--- src/rtl/seq_alu.sv ---
// seq_alu: multi-cycle RV32I execute unit with valid/ready handshakes and bit-serial shifts.
// Optional shift-add multiplier (op 1010) is compiled in when SEQ_ALU_MUL_EN is defined.
module seq_alu #(
    parameter int unsigned XLEN = 32
) (
    input  logic            clk,
    input  logic            rst,
    input  logic            in_valid,
    output logic            in_ready,
    input  logic [3:0]      alu_ctrl,
    input  logic [XLEN-1:0] src_a,
    input  logic [XLEN-1:0] src_b,
    output logic            out_valid,
    input  logic            out_ready,
    output logic [XLEN-1:0] result,
    output logic            zero
);

    localparam int unsigned SHAMT_W = $clog2(XLEN);
    localparam int unsigned CNT_W   = SHAMT_W + 1;

    localparam logic [3:0] OP_ADD  = 4'b0000;
    localparam logic [3:0] OP_SUB  = 4'b0001;
    localparam logic [3:0] OP_SLL  = 4'b0010;
    localparam logic [3:0] OP_SLT  = 4'b0011;
    localparam logic [3:0] OP_SLTU = 4'b0100;
    localparam logic [3:0] OP_XOR  = 4'b0101;
    localparam logic [3:0] OP_SRL  = 4'b0110;
    localparam logic [3:0] OP_SRA  = 4'b0111;
    localparam logic [3:0] OP_OR   = 4'b1000;
    localparam logic [3:0] OP_AND  = 4'b1001;
`ifdef SEQ_ALU_MUL_EN
    localparam logic [3:0] OP_MUL  = 4'b1010;
`endif

    typedef enum logic [1:0] {
        S_IDLE,
        S_SHIFT,
        S_MUL,
        S_DONE
    } state_e;

    state_e            state_q;
    logic [3:0]        op_q;
    logic [XLEN-1:0]   work_q;
    logic [CNT_W-1:0]  cnt_q;
    logic [XLEN-1:0]   result_q;
    logic              zero_q;
    logic              out_valid_q;

    logic [XLEN-1:0]   alu_d;
    logic [XLEN-1:0]   shift_d;
    logic              is_shift_c;
    logic [SHAMT_W-1:0] shamt_c;

`ifdef SEQ_ALU_MUL_EN
    logic [XLEN-1:0]   mplier_q;
    logic [XLEN-1:0]   acc_q;
    logic [XLEN-1:0]   mul_step_d;
    logic              is_mul_c;

    assign is_mul_c   = (alu_ctrl == OP_MUL);
    // work_q holds the multiplicand while in S_MUL
    assign mul_step_d = acc_q + (mplier_q[0] ? work_q : '0);
`endif

    assign in_ready   = (state_q == S_IDLE);
    assign out_valid  = out_valid_q;
    assign result     = result_q;
    assign zero       = zero_q;
    assign shamt_c    = src_b[SHAMT_W-1:0];
    assign is_shift_c = (alu_ctrl == OP_SLL) || (alu_ctrl == OP_SRL) || (alu_ctrl == OP_SRA);

    // Single-cycle result; unlisted codes (and MUL when absent) behave as ADD
    always_comb begin
        alu_d = src_a + src_b;
        case (alu_ctrl)
            OP_SUB:  alu_d = src_a - src_b;
            OP_SLT:  alu_d = {{(XLEN-1){1'b0}}, ($signed(src_a) < $signed(src_b))};
            OP_SLTU: alu_d = {{(XLEN-1){1'b0}}, (src_a < src_b)};
            OP_XOR:  alu_d = src_a ^ src_b;
            OP_OR:   alu_d = src_a | src_b;
            OP_AND:  alu_d = src_a & src_b;
            default: alu_d = src_a + src_b;
        endcase
    end

    // One-bit shift step; direction comes from the latched op
    always_comb begin
        shift_d = {work_q[XLEN-2:0], 1'b0};
        case (op_q)
            OP_SRL:  shift_d = {1'b0, work_q[XLEN-1:1]};
            OP_SRA:  shift_d = {work_q[XLEN-1], work_q[XLEN-1:1]};
            default: shift_d = {work_q[XLEN-2:0], 1'b0};
        endcase
    end

    always_ff @(posedge clk) begin
        if (rst) begin
            state_q     <= S_IDLE;
            op_q        <= '0;
            work_q      <= '0;
            cnt_q       <= '0;
            result_q    <= '0;
            zero_q      <= 1'b0;
            out_valid_q <= 1'b0;
`ifdef SEQ_ALU_MUL_EN
            mplier_q    <= '0;
            acc_q       <= '0;
`endif
        end else begin
            case (state_q)
                S_IDLE: begin
                    if (in_valid) begin
                        op_q <= alu_ctrl;
                        if (is_shift_c) begin
                            work_q <= src_a;
                            cnt_q  <= CNT_W'(shamt_c);
                            if (shamt_c == '0) begin
                                result_q    <= src_a;
                                zero_q      <= (src_a == '0);
                                out_valid_q <= 1'b1;
                                state_q     <= S_DONE;
                            end else begin
                                state_q <= S_SHIFT;
                            end
`ifdef SEQ_ALU_MUL_EN
                        end else if (is_mul_c) begin
                            work_q   <= src_a;
                            mplier_q <= src_b;
                            acc_q    <= '0;
                            cnt_q    <= CNT_W'(XLEN);
                            state_q  <= S_MUL;
`endif
                        end else begin
                            result_q    <= alu_d;
                            zero_q      <= (alu_d == '0);
                            out_valid_q <= 1'b1;
                            state_q     <= S_DONE;
                        end
                    end
                end
                S_SHIFT: begin
                    work_q <= shift_d;
                    cnt_q  <= cnt_q - CNT_W'(1);
                    if (cnt_q == CNT_W'(1)) begin
                        result_q    <= shift_d;
                        zero_q      <= (shift_d == '0);
                        out_valid_q <= 1'b1;
                        state_q     <= S_DONE;
                    end
                end
                S_MUL: begin
`ifdef SEQ_ALU_MUL_EN
                    acc_q    <= mul_step_d;
                    work_q   <= {work_q[XLEN-2:0], 1'b0};
                    mplier_q <= {1'b0, mplier_q[XLEN-1:1]};
                    cnt_q    <= cnt_q - CNT_W'(1);
                    if (cnt_q == CNT_W'(1)) begin
                        result_q    <= mul_step_d;
                        zero_q      <= (mul_step_d == '0);
                        out_valid_q <= 1'b1;
                        state_q     <= S_DONE;
                    end
`else
                    state_q <= S_IDLE;
`endif
                end
                S_DONE: begin
                    if (out_ready) begin
                        out_valid_q <= 1'b0;
                        state_q     <= S_IDLE;
                    end
                end
                default: state_q <= S_IDLE;
            endcase
        end
    end

endmodule

--- config.mk ---
export PLATFORM = asap7
export DESIGN_NAME = seq_alu
export DESIGN_NICKNAME = d
export VERILOG_FILES = /design/src/rtl/seq_alu.sv
export SDC_FILE = /design/constraint.sdc
export NUM_CORES = 1
export LEC_CHECK = 0
export ABC_AREA = 1
export BUFFER_PORTS_ARGS = -buffer_cell BUFx2_ASAP7_75t_R
export CORE_AREA = 1 1 18 24.9
export CORNER = BC
export DETAILED_ROUTE_END_ITERATION = 8
export DIE_AREA = 0 0 19 25.9
export GPL_TIMING_DRIVEN = 0
export SYNTH_ARGS = -nofsm -noshare
export SYNTH_HDL_FRONTEND = slang
export SYNTH_SLANG_ARGS = --single-unit
export TNS_END_PERCENT = 50
--- constraint.sdc ---
# times in ps, capacitances in fF
create_clock -name clk -period 489 [get_ports clk]
set_input_delay 73.35 -clock clk [delete_from_list [all_inputs] [get_ports clk]]
set_output_delay 73.35 -clock clk [all_outputs]
set_load 2 [all_outputs]
--- asap7_excerpts/config.mk ---
# Some lines of asap7/config.mk
# The design's config.mk overrides what is set with ?=.
export DONT_USE_CELLS          = *x1p*_ASAP7* *xp*_ASAP7*
export DONT_USE_CELLS          += SDF* ICG*
export MIN_ROUTING_LAYER       ?= M2
export MIN_CLK_ROUTING_LAYER   ?= M4
export MAX_ROUTING_LAYER       ?= M7
--- asap7_excerpts/tech.lef ---
# Some lines of asap7/lef/asap7_tech_1x_201209.lef
LAYER M1
  TYPE ROUTING ;
  DIRECTION VERTICAL ;
  PITCH 0.036 ;
  WIDTH 0.018 ;
END M1
LAYER M2
  TYPE ROUTING ;
  DIRECTION HORIZONTAL ;
  WIDTH 0.018 ;
  PITCH 0.045 0.036 ;
END M2
LAYER M3
  TYPE ROUTING ;
  DIRECTION VERTICAL ;
  PITCH 0.036 ;
  WIDTH 0.018 ;
END M3
LAYER M4
  TYPE ROUTING ;
  DIRECTION HORIZONTAL ;
  PITCH 0.048 ;
  WIDTH 0.024 ;
END M4
LAYER M5
  TYPE ROUTING ;
  DIRECTION VERTICAL ;
  PITCH 0.048 ;
  WIDTH 0.024 ;
END M5
LAYER M6
  TYPE ROUTING ;
  DIRECTION HORIZONTAL ;
  PITCH 0.064 ;
  WIDTH 0.032 ;
END M6
LAYER M7
  TYPE ROUTING ;
  DIRECTION VERTICAL ;
  PITCH 0.064 ;
  WIDTH 0.032 ;
  TYPE ROUTING ;
  DIRECTION VERTICAL ;
END M7
# Some lines of asap7/lef/asap7sc7p5t_28_R_1x_220121a.lef
SITE asap7sc7p5t
  CLASS CORE ;
  SIZE 0.054 BY 0.270 ;
END asap7sc7p5t
--- asap7_excerpts/setRC.tcl ---
# Some lines of asap7/setRC.tcl
# Resistance in kohm and capacitance in fF, per um of wire. Final timing uses extracted values instead.
set_layer_rc -layer M2 -resistance 4.62311E-02 -capacitance 1.84542E-01
set_layer_rc -layer M3 -resistance 3.63251E-02 -capacitance 1.53955E-01
set_layer_rc -layer M4 -resistance 2.03083E-02 -capacitance 1.89434E-01
set_layer_rc -layer M5 -resistance 1.93005E-02 -capacitance 1.71593E-01
set_layer_rc -layer M6 -resistance 1.18619E-02 -capacitance 1.76146E-01
set_layer_rc -layer M7 -resistance 1.25311E-02 -capacitance 1.47030E-01
set_wire_rc -signal -resistance 3.23151E-02 -capacitance 1.73323E-01
set_wire_rc -clock -resistance 5.13971E-02 -capacitance 1.44549E-01
--- asap7_excerpts/cells.lib ---
/* Excerpt of the cell library that the flow read, with its values unchanged. It holds, for a
   selection of cell families, the type with the most total area after synthesis of the first run.
   Some cells of the worst setup path after synthesis of the first run are included. Delay tables
   are given for some arcs of that path. Further tables are examples, with their first few index
   points only. All files have the units and conditions of the first. Other cells, attributes and
   tables are omitted. */
/* asap7/lib/NLDM/asap7sc7p5t_OA_RVT_FF_nldm_211120.lib.gz */
library (asap7sc7p5t_OA_RVT_FF_nldm_211120) {
  delay_model : table_lookup;
  capacitive_load_unit (1,ff);
  leakage_power_unit : "1pW";
  time_unit : "1ps";
  voltage_unit : "1V";
  nom_temperature : 0;
  nom_voltage : 0.77;
  operating_conditions (PVT_0P77V_0C) {
    process : 1;
    temperature : 0;
    voltage : 0.77;
  }
  cell (OAI21x1_ASAP7_75t_R) {
    area : 0.11664;
    leakage_power () {
      value : 91.5746;
    }
    pin (Y) {
      direction : output;
      function : "(!A1 * !A2) + (!B)";
      max_capacitance : 46.08;
    }
    pin (A1) {
      direction : input;
      capacitance : 1.23921;
      rise_capacitance : 1.23921;
      fall_capacitance : 1.22492;
    }
    pin (A2) {
      direction : input;
      capacitance : 1.07892;
      rise_capacitance : 1.07761;
      fall_capacitance : 1.07892;
    }
    pin (B) {
      direction : input;
      capacitance : 1.37889;
      rise_capacitance : 1.37827;
      fall_capacitance : 1.37889;
    }
  }
}
/* asap7/lib/NLDM/asap7sc7p5t_SIMPLE_RVT_FF_nldm_211120.lib.gz */
library (asap7sc7p5t_SIMPLE_RVT_FF_nldm_250407) {
  lu_table_template (delay_template_7x7) {
    variable_1 : input_net_transition;
    variable_2 : total_output_net_capacitance;
  }
  power_lut_template (power_template_7x7) {
    variable_1 : input_transition_time;
    variable_2 : total_output_net_capacitance;
  }
  cell (NAND2x1_ASAP7_75t_R) {
    area : 0.08748;
    pin (Y) {
      direction : output;
      function : "(!A) + (!B)";
      max_capacitance : 46.08;
      timing () {
        related_pin : "B";
        timing_sense : negative_unate;
        timing_type : combinational;
        cell_rise (delay_template_7x7) {
          index_1 ("5, 10, 20, 40, 80, 160, 320");
          index_2 ("0.72, 1.44, 2.88, 5.76, 11.52, 23.04, 46.08");
          values ( \
            "6.22961, 8.31209, 12.2772, 19.9626, 35.14, 65.3641, 125.764", \
            "7.80387, 9.91639, 13.8902, 21.6295, 36.8554, 67.1283, 127.512", \
            "10.0462, 12.84, 17.2648, 25.0184, 40.2995, 70.6058, 131.058", \
            "13.3297, 16.99, 22.7989, 31.8865, 47.2529, 77.6117, 138.115", \
            "18.2496, 23.0692, 30.6842, 42.7136, 61.0688, 91.7357, 152.261", \
            "25.8527, 32.0535, 42.1948, 58.0262, 82.2779, 119.461, 180.477", \
            "38.1517, 46.3585, 59.5284, 80.5217, 112.785, 161.697, 236.168" \
          );
        }
      }
    }
    pin (A) {
      direction : input;
      capacitance : 1.07898;
      rise_capacitance : 1.07898;
      fall_capacitance : 1.04531;
    }
    pin (B) {
      direction : input;
      capacitance : 1.08055;
      rise_capacitance : 1.07894;
      fall_capacitance : 1.08055;
    }
  }
  cell (NOR2x1_ASAP7_75t_R) {
    area : 0.08748;
    cell_leakage_power : 45.8729;
    leakage_power () {
      value : 45.8729;
    }
    pin (Y) {
      direction : output;
      function : "(!A * !B)";
      max_capacitance : 46.08;
      timing () {
        related_pin : "A";
        timing_sense : negative_unate;
        timing_type : combinational;
        cell_fall (delay_template_7x7) {
          index_1 ("5, 10, 20, 40, 80, 160, 320");
          index_2 ("0.72, 1.44, 2.88, 5.76, 11.52, 23.04, 46.08");
          values ( \
            "6.96654, 8.75091, 12.1944, 18.948, 32.341, 59.0431, 112.399", \
            "8.47459, 10.2766, 13.7406, 20.5226, 33.9263, 60.629, 113.963", \
            "10.7685, 13.0528, 16.8839, 23.7075, 37.1277, 63.8568, 117.242", \
            "13.8616, 16.8677, 21.8466, 29.9675, 43.6113, 70.3589, 123.718", \
            "18.0619, 21.9238, 28.4973, 39.1519, 55.9191, 83.3349, 136.721", \
            "23.8376, 28.8276, 37.3514, 51.4132, 73.4674, 107.691, 162.808", \
            "31.9482, 38.4618, 49.5851, 67.7862, 96.8577, 141.957, 211.3" \
          );
        }
      }
      internal_power () {
        related_pin : "B";
        rise_power (power_template_7x7) {
          index_1 ("5, 10");
          index_2 ("0.72, 1.44");
          values ( \
            "0.582777, 0.596245", \
            "0.567803, 0.578972" \
          );
        }
      }
    }
    pin (A) {
      direction : input;
      capacitance : 1.08944;
      rise_capacitance : 1.05275;
      fall_capacitance : 1.08944;
    }
    pin (B) {
      direction : input;
      capacitance : 1.10419;
      rise_capacitance : 1.10419;
      fall_capacitance : 1.10223;
    }
  }
}
/* asap7/lib/NLDM/asap7sc7p5t_SEQ_RVT_FF_nldm_220123.lib */
library (asap7sc7p5t_SEQ_RVT_FF_nldm_220123) {
  power_lut_template (passive_power_template_7x1) {
    variable_1 : input_transition_time;
  }
  cell (DFFHQNx1_ASAP7_75t_R) {
    area : 0.2916;
    leakage_power () {
      value : 150.698;
    }
    pin (QN) {
      direction : output;
      function : "IQN";
      max_capacitance : 46.08;
    }
    pin (CLK) {
      direction : input;
      capacitance : 0.52201;
      rise_capacitance : 0.517449;
      fall_capacitance : 0.52201;
      internal_power () {
        when : "(!D * !QN)";
        fall_power (passive_power_template_7x1) {
          index_1 ("5, 10, 20");
          values ( \
            "0.729938, 0.724046, 0.718802" \
          );
        }
      }
    }
    pin (D) {
      direction : input;
      capacitance : 0.62135;
      rise_capacitance : 0.62135;
      fall_capacitance : 0.619256;
    }
    ff (IQN,IQNN) {
      clocked_on : "CLK";
      next_state : "!D";
    }
  }
}
======== The excerpt's cells in the synthesized netlist of the first run ========
cells by type
  cell                           number  total area (sq um)
  DFFHQNx1                       78      22.745
  NOR2x1                         245     21.433
  OAI21x1                        164     19.129
  NAND2x1                        191     16.709
  types not in the excerpt (39)  1,030   98.867
  total                          1,708   178.882

======== Slew, load and delay along the worst setup path after synthesis of the first run ========
OpenSTA, ideal clock, no wires.
launch
  kind .................................... input-to-reg
  arrival at the input port ............... 73.4 ps
arc by arc
  cell     pins       edge in and out  slew at the input (ps)  fanout  load capacitance (fF)  cell delay (ps)
  BUFx3    A -> Y     rise -> rise     0.0                     8       7.56                   16.3
  XNOR2x2  B -> Y     rise -> fall     18.1                    5       8.04                   37.1
  NAND2x2  B -> Y     fall -> rise     24.5                    4       4.66                   16.8
  NOR2x1   A -> Y     rise -> fall     23.3                    1       1.09                   12.5
  AOI21x1  A2 -> Y    fall -> rise     13.5                    4       4.46                   19.2
  OAI21x1  A2 -> Y    rise -> fall     31.3                    4       3.80                   17.0
  NAND2x1  B -> Y     fall -> rise     24.3                    1       1.08                   12.2
  OAI21x1  A2 -> Y    rise -> fall     13.7                    3       2.28                   11.0
  AND5x1   B -> Y     fall -> fall     16.3                    1       0.66                   18.2
  OR4x1    A -> Y     fall -> fall     6.6                     1       1.65                   25.6
  FAx1     CI -> CON  fall -> rise     14.7                    1       0.63                   15.9
  AND4x1   D -> Y     rise -> rise     25.3                    1       0.60                   23.1
  OR4x1    C -> Y     rise -> rise     9.8                     1       0.68                   12.4
  INVx1    A -> Y     rise -> fall     7.1                     1       1.24                   6.5
  AOI21x1  A1 -> Y    fall -> rise     8.1                     2       1.97                   11.1
  NOR3x1   B -> Y     rise -> fall     18.0                    1       1.08                   12.9
  NAND2x1  B -> Y     fall -> rise     15.0                    1       1.10                   10.2
  NOR2x1   B -> Y     rise -> fall     12.9                    1       1.08                   8.7
  NAND2x1  B -> Y     fall -> rise     11.1                    1       1.24                   9.6
  OAI21x1  A1 -> Y    rise -> fall     14.5                    1       1.08                   7.9
  NAND2x1  B -> Y     fall -> rise     11.5                    1       1.09                   9.3
  AOI21x1  A2 -> Y    rise -> fall     12.3                    1       0.62                   7.0
at the end point
  arrival time ............................ 393.8 ps
  required time ........................... 478.1 ps
  path slack .............................. 84.3 ps

==> metrics.txt, run 1 <==
first-pass GRT wire length=7800 um; Synth Cell Area=179 sq um; root buffer cell=BUFx8; fill cell count=2359; ratio of cells with drive above 1 in the final layout=25.8%; status=completed; Crit path max-delay family=simple AND/OR/NAND/NOR gates; Wirelength per Cell=2.70 um; Final nets=1872; Critical Path RT=528 ps; # IOs=107; clk sinks=78; Main synth FF type=DFFHQNx1; PortBufs=78; slowest stage delay, CP=33 ps; cts bufs inserted=9; Final Hold Fails=0; sw power=0.000959 W; number of max-cap violations=0; DRC=0; DRT antenna net count=0; Startpoint Class=input pin; dpl ws=13.2 ps; chip width=19 um; H-tree Lvls=3; flops & latches, synth=78; Setup Fix Bufs, Post-CTS=0; vias in the first global route=13700; Vias=15100; Syn Area/Cell=0.105 sq um; layout overhead on the synthesized area=7.40%; power per cell area=10600 nW/um^2; final design utilization=47.7%; peak supply drop=3.62 mV; LEAKAGE=118 nW; # resized after CTS=0; Reg power frac=22.4%; Setup TNS Final=0 ps; endpoint type of the worst setup path=flip-flop; Sw Ratio=47.3%; Seq/Total Area, Yosys=12.7%; Gate Count Post-Synth=1708; Max Freq=2320 MHz; multi-input logic area=136 sq um; largest net degree at the start of global routing=13; hold crit path type=flip-flop to flip-flop; Antenna Cells=0; clock network power share=10.8%; max layer used=M5; RSZ-0062 raised after global routing=false; CTS clk-pin slew, worst paths=13 ps; Overflow after GRT=0; Die ar.=492 sq um; Vert. Die Dim=25.9 um; worst path cell trace=BUFx2 -> BUFx2 -> XNOR2x2 -> NAND3x1 -> NAND2x1 -> AOI21x1 -> OAI21x1 -> NAND2x1 -> OAI21x1 -> AND5x1 -> OR4x1 -> FAx1 -> AND4x1 -> OR4x1 -> INVx1 -> AOI21x1 -> NOR3x1 -> NAND2x1 -> NOR2x1 -> NAND2x1 -> OAI21x1 -> NAND2x1 -> AOI21x1; Post-CTS Hold Fix Bufs=0; Yosys top cell area share=12.7%; P_int=0.00107 W; Final Max Slew Viols=0; Final period util=88.3%; WL M2=1870 um; placement row count=88; Reg area=22.7 sq um; CTS tree=built; Worst EP arrival=471 ps; CP Buf/Inv Count=3; Fin Clk Skew=2.98 ps; critical path class=input pin to flip-flop; Worst Path Max Fanout=7; first-pass detailed-route iteration total=4; combinational power share=66.8%; YS warnings=1; Tightest Pin Transition=67.9 ps; synth unique cells=43; final setup fails=0; core area=403 sq um; post-synth net total=1783; Tot GR Track Use=13.0%; CTS max path bufs=2; Most Frequent Cell on Critical Path=NAND2x1; CP max-delay cell=XNOR2x2; drt via density=7.64; slew margin rel.=78.8%; initial core utilization=44.4%; total routed wirelength=5330 um; M3 wire length=2920 um; Routability Congestion=0.629; Clock Latency Late Sink=43 ps; Post-synth ARST share=0%; wire length on M4=407 um; final worst slack=57.4 ps; Period minus WS final=432 ps; Area contributors post-synth=DFFHQNx1 (13%), NOR2x1 (12%), OAI21x1 (11%), AOI21x1 (9.5%), NAND2x1 (9.3%); Initial DRC Count=209; area leader, netlist=DFFHQNx1; DP Wirelength=4530 um
## worst reg2reg max path, delay by kind of cell (launching register included)
family | cells | stage delay [ps]
compound gates | 3 | 60
simple gates | 2 | 53
flops | 1 | 53
buf+inv | 5 | 110
## area by class of cell
class / instances / area share [%]
clock inverter: 2 / 0.0911
clock buffer: 11 / 1.17
tap: 176 / 2.67
buffer: 87 / 4.20
inverter: 264 / 6.07
multi-input combinational: 1279 / 71.0
sequential: 78 / 11.8
timing repair buffer: 78 / 2.96
## cell usage after synthesis, drive strengths merged (15+ instances only)
master and count:
AOI21 146, NAND2 202, XNOR2 17, OA21 76, NOR2 256, BUF 87, AOI221 33, AND2 86
AO21 120, INV 264, DFFHQN 78, OAI21 164, AND3 18, XOR2 45, OA211 15
## layout by cell type, fill, tap and decap left out, drive strengths merged, types with 15 or more instances in the layout
master	Yosys	layout
INV	264	266
NAND2	202	202
OAI21	164	164
DFFHQN	78	78
AND3	18	18
XOR2	45	45
AND2	86	86
AO21	120	120
OA21	76	76
AOI221	33	33
AOI21	146	146
BUF	87	176
XNOR2	17	17
OA211	15	15
NOR2	256	256
## power by group through the flow
stage / registers (W) / clock network (W) / logic, W
after floorplan: 0.000450 / 0 / 0.00112
after global placement: 0.000461 / 0 / 0.00134
after detailed placement: 0.000460 / 0 / 0.00134
after CTS: 0.000453 / 0.000220 / 0.00135
after global routing: 0.000457 / 0.000226 / 0.00140
final: 0.000453 / 0.000219 / 0.00135
## per-layer routing
layer  vias to the layer above  global-route usage [%]
M3                         859                    30.5
M2                        8361                    27.1
M7                           -                       0
M4                          93                    1.89
M1                        5775                       -
M5                           0                    2.51
M6                           0                       0
## registers in the layout (all words and copies together), names as in the netlist
name	count
result	32
state_q	2
op_q	4
cnt_q	6
work_q	32
zero	1
out_valid	1
## cells by family after synthesis
kind of cell               synth area share (%)
xor gates and xnor gates                   5.58
buffers and inverters                      11.0
and+or+nand+nor                            32.2
DFF                                        12.7
adders and majority gates                 0.489
AOI/OAI and AO/OA                          37.9
## per-stage QoR
stage	instances	total power, W	hold WS [ps]	instance area (sq um)
CTS	1975	0.00202	42.9	192
floorplan	1708	0.00157	40.7	179
detailed placement	1962	0.00180	42.1	190
global route	1975	0.00209	43.9	192
global placement	1962	0.00180	42.2	190
finish	1975	0.00203	42.6	192
## path summary, 6_finish.rpt
path	startpoint	to	slack, ps	cells past startpoint
worst max-delay path	src_b[1]	zero	57	23
worst min-delay path	result[12]	result[12]	43	1
worst min register to register	result[12]	result[12]	43	1
worst max register to register	state_q[1]	result[24]	200	10
Power figures use the tool's default switching activity.
==> run 2: changes to the inputs <==
--- a/config.mk
+++ b/config.mk
@@ -5,13 +5,13 @@
 export SDC_FILE = /design/constraint.sdc
 export NUM_CORES = 1
 export LEC_CHECK = 0
-export ABC_AREA = 1
 export BUFFER_PORTS_ARGS = -buffer_cell BUFx2_ASAP7_75t_R
-export CORE_AREA = 1 1 18 24.9
+export CORE_AREA = 1 1 17.2 23.9
 export CORNER = BC
 export DETAILED_ROUTE_END_ITERATION = 8
-export DIE_AREA = 0 0 19 25.9
+export DIE_AREA = 0 0 18.2 24.9
 export GPL_TIMING_DRIVEN = 0
+export REMOVE_ABC_BUFFERS = 1
 export SYNTH_ARGS = -nofsm -noshare
 export SYNTH_HDL_FRONTEND = slang
 export SYNTH_SLANG_ARGS = --single-unit
==> run 2 against run 1 <==
  * Clock skew shrank 0.29 ps
  * Global-route usage shrank 0.33 points
  * Hold slack lost 2.0 ps
  * Synthesized cell count shrank 15%
  * Count of clock-buffer cells in the layout grew 2
  * Largest cell class unchanged
  * Largest power group unchanged
==> metrics.txt, run 2 <==
status=completed; synth unique cells=49 (+14%); Tot GR Track Use=12.6% (-0.33 points); vias in the first global route=12600 (-8.0%); capture point of the worst path=zero; Synth Cell Area=163 sq um (-9.0%); total power=0.00118 W (-42%); Sw Ratio=38.2% (-9.1 points); Startpoint Class=input pin; Worst EP arrival=511 ps (+40 ps); ratio of cells with drive above 1 in the final layout=41.8% (+16 points); sw power=0.000452 W (-53%); Critical Path RT=517 ps (-11 ps); Post-CTS Hold Fix Bufs=0 (unchanged); RSZ-0062 raised after global routing=false; drt via density=8.78 (+15%); DRT antenna net count=0 (unchanged); largest net degree at the start of global routing=53 (+40); CP max-delay cell=OR5x1; post-synthesis adder-cell area fraction=3.44% (+3.0 points); power per cell area=6940 nW/um^2 (-34%); count leader, synth=AO21x1; chip width=18.2 um (-4.2%); Yosys top cell area share=14.0% (+1.3 points); slowest stage delay, CP=35 ps (+2 ps); xor/xnor share of the synthesized area=5.03% (-0.55 points); root buffer cell=BUFx8; Final Max Slew Viols=0 (unchanged); Worst Setup SP=src_a[9]; commonest non-fill, non-tap cell in the layout=AO21x1; hold crit path type=flip-flop to flip-flop; Final Hold Fails=0 (unchanged); Die ar.=453 sq um (-7.9%); worst reg-to-reg setup slack=110 ps (-91 ps); Overflow after GRT=0 (unchanged); Final period util=98.7% (+10 points); non-filler instance count after layout=1632 (-17%); most frequent cells in the layout=AO21x1 (159), INVx1 (125), AND2x2 (108); initial core utilization=44.4% (about the same); Antenna Cells=0 (unchanged); flops & latches, synth=78 (unchanged); area leader, netlist=DFFHQNx1; Gate Count Post-Synth=1449 (-15%); Crit path max-delay family=simple AND/OR/NAND/NOR gates; Area contributors post-synth=DFFHQNx1 (14%), AO21x1 (8.5%), OA211x2 (6.0%), AND2x2 (5.8%), OA21x2 (5.6%); Syn Area/Cell=0.112 sq um (+7.2%); endpoint type of the worst setup path=flip-flop; final design utilization=46.5% (-1.2 points); H-tree Lvls=3 (unchanged); Compound-Gate Fraction of Synth Area=42.4% (+4.4 points); Seq/Total Area, Yosys=14.0% (+1.3 points); peak supply drop=3.94 mV (+8.8%); Vert. Die Dim=24.9 um (-3.9%); largest family of logic cells by synthesized area=compound AO/OA/AOI/OAI gates; max layer used=M5; layout overhead on the synthesized area=4.68%; worst path cell trace=BUFx2 -> XOR2x2 -> OR4x1 -> OR3x1 -> AO21x1 -> OA211x2 -> OR4x1 -> NAND2x1 -> MAJx2 -> MAJx2 -> FAx1 -> AND4x1 -> OR3x1 -> AO21x1 -> OR5x1 -> OA221x2 -> OR4x1 -> OR4x1 -> AOI221x1; Crit path depth=19 (-17%); total routed wirelength=4890 um (-8.2%); first-pass GRT wire length=7120 um (-8.8%); Tightest Pin Transition=277 ps (+209 ps); Post-synth ARST share=0% (unchanged); wire length on M4=425 um (+4.4%); Reg-to-Reg Start=state_q[0]; Wirelength per Cell=3.00 um (+11%); CP Buf/Inv Count=1 (-2); Initial DRC Count=391 (+87%); Vias=14300 (-5.1%); Final nets=1534 (-18%); clk sinks=78 (unchanged); top post-synthesis cells by count=AO21x1 (159), INVx1 (126), AND2x2 (108), BUFx2 (107), OA21x2 (89); # IOs=107 (unchanged); P_int=0.000731 W (-32%); final setup fails=0 (unchanged); CTS tree=built; core area=366 sq um (-9.1%); slew margin rel.=13.4% (-65 points); Worst R2R End=zero; LEAKAGE=106 nW (-10%); Max Freq=2070 MHz (-11%); combinational power share=53.8% (-13 points); DRC=0 (unchanged); YS warnings=1 (unchanged); dpl cell area=166 sq um (-12%); Period minus WS final=483 ps (+51.2 ps); first-pass detailed-route iteration total=4 (unchanged); CTS max path bufs=2 (unchanged); WHS=40.5 ps (-2.05 ps); number of max-cap violations=0 (unchanged); DP Wirelength=3710 um (-18%); Worst Path Max Fanout=8 (+1); Placed Cells incl. Taps=1601 (-18%); CTS clk-pin slew, worst paths=13 ps (about the same); WL M2=1700 um (-9.1%); Clock Latency Late Sink=43 ps (about the same); WHS Path Cells=1 (unchanged); Fin Clk Skew=2.69 ps (-0.287 ps); Routability Congestion=0.608 (-3.3%); M3 wire length=2660 um (-8.9%); placement row count=84 (-4.5%); Main synth FF type=DFFHQNx1; critical path class=input pin to flip-flop; Reg power frac=25.8% (+3.4 points); Simple-Gate Fraction of Synth Area=25.9% (-6.4 points); clock network power share=20.4% (+9.6 points); Reg2Reg Depth=9 (-1); PortBufs=106 (+36%); cts bufs inserted=9 (unchanged); final instance area=170 sq um (-11%); Most Frequent Cell on Critical Path=OR4x1
## run 2: worst register-to-register path: cells and delay by family (launching register included)
kind | cells | stage delay, ps
AND/OR/NAND/NOR | 7 | 272
flip-flops | 1 | 50
buffers and inverters | 1 | 33
AO/OA/AOI/OAI | 1 | 12
## run 2: how the worst min path moves through the flow
stage | startpoint | slack, ps | endpoint
3_5_place_dp | result[14] | 40 | result[14]
4_1_cts | result[14] | 41 | result[14]
6_report | result[4] | 41 | result[4]
2_1_floorplan | result[14] | 39 | result[14]
3_3_place_gp | result[15] | 40 | result[15]
5_1_grt | result[5] | 42 | result[5]
## run 2: repair_timing
| item | in CTS | in global routing |
|---|---|---|
| pin swaps | 1 | 6 |
| resized for setup | 0 | 5 |
| setup buffers | 2 | 13 |
| setup endpoints to repair | 1 | 1 |
## run 2: per-stage QoR
step,setup slack [ps],TNS (ps)
final,6.26,0
after global routing,0.703,0
after CTS,0.815,0
after detailed placement,-43.7,-93.9
after global placement,-43.9,-95.7
after floorplan,17.5,0
## run 2: routing by layer
| layer | global-route usage, % | vias to the layer above |
|---|---|---|
| M1 | - | 5321 |
| M2 | 27.5 | 7986 |
| M3 | 28.9 | 915 |
| M4 | 1.71 | 99 |
| M5 | 2.23 | 0 |
| M6 | 0 | 0 |
| M7 | 0 | - |
## run 2: kinds of logic (layout without fill, tap and decap cells)
logic type                 Yosys count  in the layout
and+or+nand+nor                    463            463
adders and majority gates           41             41
xor gates and xnor gates            51             51
buffers and inverters              250            265
DFF                                 78             78
AOI/OAI and AO/OA                  566            566
## run 2: layout make-up
cell class | instances | area, sq um
clock buffer | 13 | 2.55
inverter | 127 | 5.58
fill | 2115 | 196
sequential | 78 | 22.7
timing repair buffer | 122 | 9.42
tap | 168 | 4.90
multi-input combinational | 1121 | 125
clock inverter | 3 | 0.248
## run 2: power groups by stage
stage | clock network [W] | registers [W] | logic, W
after detailed placement | 0 | 0.000313 | 0.000621
after global placement | 0 | 0.000313 | 0.000624
final | 0.000241 | 0.000305 | 0.000636
after floorplan | 0 | 0.000309 | 0.000493
after global routing | 0.000248 | 0.000307 | 0.000657
after CTS | 0.000242 | 0.000305 | 0.000624
==> run 3: changes to the inputs <==
==> constraint.sdc (replaced) <==
# times in ps, capacitances in fF
create_clock -name clk -period 540 [get_ports clk]
set_input_delay 81 -clock clk [delete_from_list [all_inputs] [get_ports clk]]
set_output_delay 81 -clock clk [all_outputs]
set_load 2 [all_outputs]
==> run 3 against run 2 <==
  * Cell count shrank 0.92%
  * Core utilization shrank 0.38 points
  * Via count grew 0.46%
  * Critical path depth is the same
  * Clock power shrank 9.5%
  * First-iteration DRC count shrank 4.9%
  * Combinational power shrank 11%
  * Design area shrank 0.81%
  * Largest power group unchanged
==> metrics.txt, run 3 (synthesized netlist as in run 2, its figures left out) <==
multi-input logic area=125 sq um (unchanged); vias in the first global route=12600 (-0.064%); final setup fails=0 (unchanged); Antenna Cells=0 (unchanged); Final nets=1519 (-0.98%); final worst slack=30.9 ps (+24.6 ps); RSZ-0062 raised after global routing=false; most frequent cells in the layout=AO21x1 (159), INVx1 (126), AND2x2 (108); Vert. Die Dim=24.9 um (unchanged); WL M2=1720 um (+1.4%); commonest non-fill, non-tap cell in the layout=AO21x1; Overflow after GRT=0 (unchanged); PortBufs=106 (unchanged); layout overhead on the synthesized area=3.83%; power per cell area=6290 nW/um^2 (-9.3%); clk sinks=78 (unchanged); chip width=18.2 um (unchanged); status=completed; Reg area=22.7 sq um (unchanged); endpoint type of the worst setup path=flip-flop; critical path class=input pin to flip-flop; Hold Path Origin=result[14]; # resized after CTS=0 (unchanged); placement row count=84 (unchanged); CTS max path bufs=2 (unchanged); M3 wire length=2650 um (-0.11%); Critical Path RT=568 ps (+50 ps); clock network power share=20.5% (about the same); DRT antenna net count=0 (unchanged); hold crit path type=flip-flop to flip-flop; Startpoint Class=input pin; Reg-to-Reg Start=state_q[0]; Period minus WS final=509 ps; P_int=0.000656 W (-10%); cts bufs inserted=9 (unchanged); Tot GR Track Use=12.6% (-0.026 points); dpl cell area=166 sq um (unchanged); LEAKAGE=105 nW (-1.1%); number of max-cap violations=0 (unchanged); Worst Path Max Fanout=12 (+4); DRC=0 (unchanged); Final Max Slew Viols=0 (unchanged); Max Freq=1960 MHz; first-pass GRT wire length=7100 um (-0.20%); Final period util=94.3%; Setup Fix Bufs, Post-CTS=0 (-2); total power=0.00106 W (-10%); H-tree Lvls=3 (unchanged); Final Hold Fails=0 (unchanged); max layer used=M5; first-pass detailed-route iteration total=4 (unchanged); root buffer cell=BUFx8; drt via density=8.90 (+1.4%); Routability Congestion=0.608 (unchanged); Worst EP arrival=537 ps (+26 ps); Clock Latency Late Sink=42 ps (about the same); Sw Ratio=38.3% (+0.073 points); ratio of cells with drive above 1 in the final layout=41.1% (-0.67 points); Tightest Pin Transition=268 ps (-9.17 ps); final instance area=169 sq um (-0.81%); Die ar.=453 sq um (unchanged); Post-CTS Hold Fix Bufs=0 (unchanged); largest net degree at the start of global routing=53 (unchanged); Reg power frac=26.0% (+0.2 points); Fin Clk Skew=2.34 ps (-0.351 ps); Initial DRC Count=372 (-4.9%); DP Wirelength=3710 um (unchanged); peak supply drop=3.56 mV (-9.7%); total routed wirelength=4880 um (-0.16%); # IOs=107 (unchanged); WHS=40.5 ps (+0.0251 ps); wire length on M4=402 um (-5.4%); sw power=0.000407 W (-9.9%); combinational power share=53.5% (-0.3 points); initial core utilization=44.4% (unchanged); Vias=14400 (+0.46%); dpl ws=-0.317 ps (+43.3 ps); core area=366 sq um (unchanged); fill cell count=2106 (-0.43%); Worst Setup SP=src_a[12]; CTS tree=built; slew margin rel.=16.2% (+2.9 points); CTS clk-pin slew, worst paths=12 ps (about the same); Wirelength per Cell=3.02 um (+0.76%)
## run 3: changes by cell type in the layout (fill, tap and decap cells not counted), sizes merged
cell,delta
BUF,-15
## run 3: power by group through the flow
stage                     Clock, W  Combinational [W]  Sequential (W)
after CTS                 0.000219           0.000564        0.000277
after global placement           0           0.000565        0.000283
final                     0.000218           0.000569        0.000276
after global routing      0.000225           0.000588        0.000278
after detailed placement         0           0.000563        0.000283
after floorplan                  0           0.000446        0.000280
## run 3: metal layers
metal / global-route usage (%) / vias up
M1: - / 5291
M2: 27.4 / 8140
M3: 28.8 / 862
M4: 1.71 / 94
M5: 2.26 / 0
M6: 0 / 0
M7: 0 / -
## run 3: cell type report
cell class                 count  area share, %
multi-input combinational   1121           73.9
sequential                    78           13.5
timing repair buffer         107           4.76
inverter                     127           3.30
tap                          168           2.90
clock buffer                  13           1.51
clock inverter                 3          0.147
## run 3: metrics by stage
stage	setup TNS (ps)	instances	util, %
2_1_floorplan	0	1326	-
3_3_place_gp	-0.528	1600	45.3
3_5_place_dp	-0.317	1601	45.4
4_1_cts	0	1617	46.1
5_1_grt	0	1617	46.1
6_report	0	1617	46.1
## run 3: worst paths after layout
kind | slack, ps | end | cells after the start
worst max register to register | 158 | zero | 9
worst min-delay path | 41 | result[14] | 1
worst min register to register | 41 | result[14] | 1
worst max-delay path | 31 | zero | 19
## run 3: critical path, stage by stage
cell and delay, ps:
BUFx2 25, XOR2x2 40, OR4x1 36, OR3x1 22, AO21x1 15, OA211x2 29, OR4x1 26, NAND2x1 17
MAJx2 20, MAJx2 19, FAx1 13, AND4x1 17, OR3x1 20, AO21x1 19, OR5x1 35, OA221x2 27
OR4x1 27, OR4x1 28, AOI221x1 12
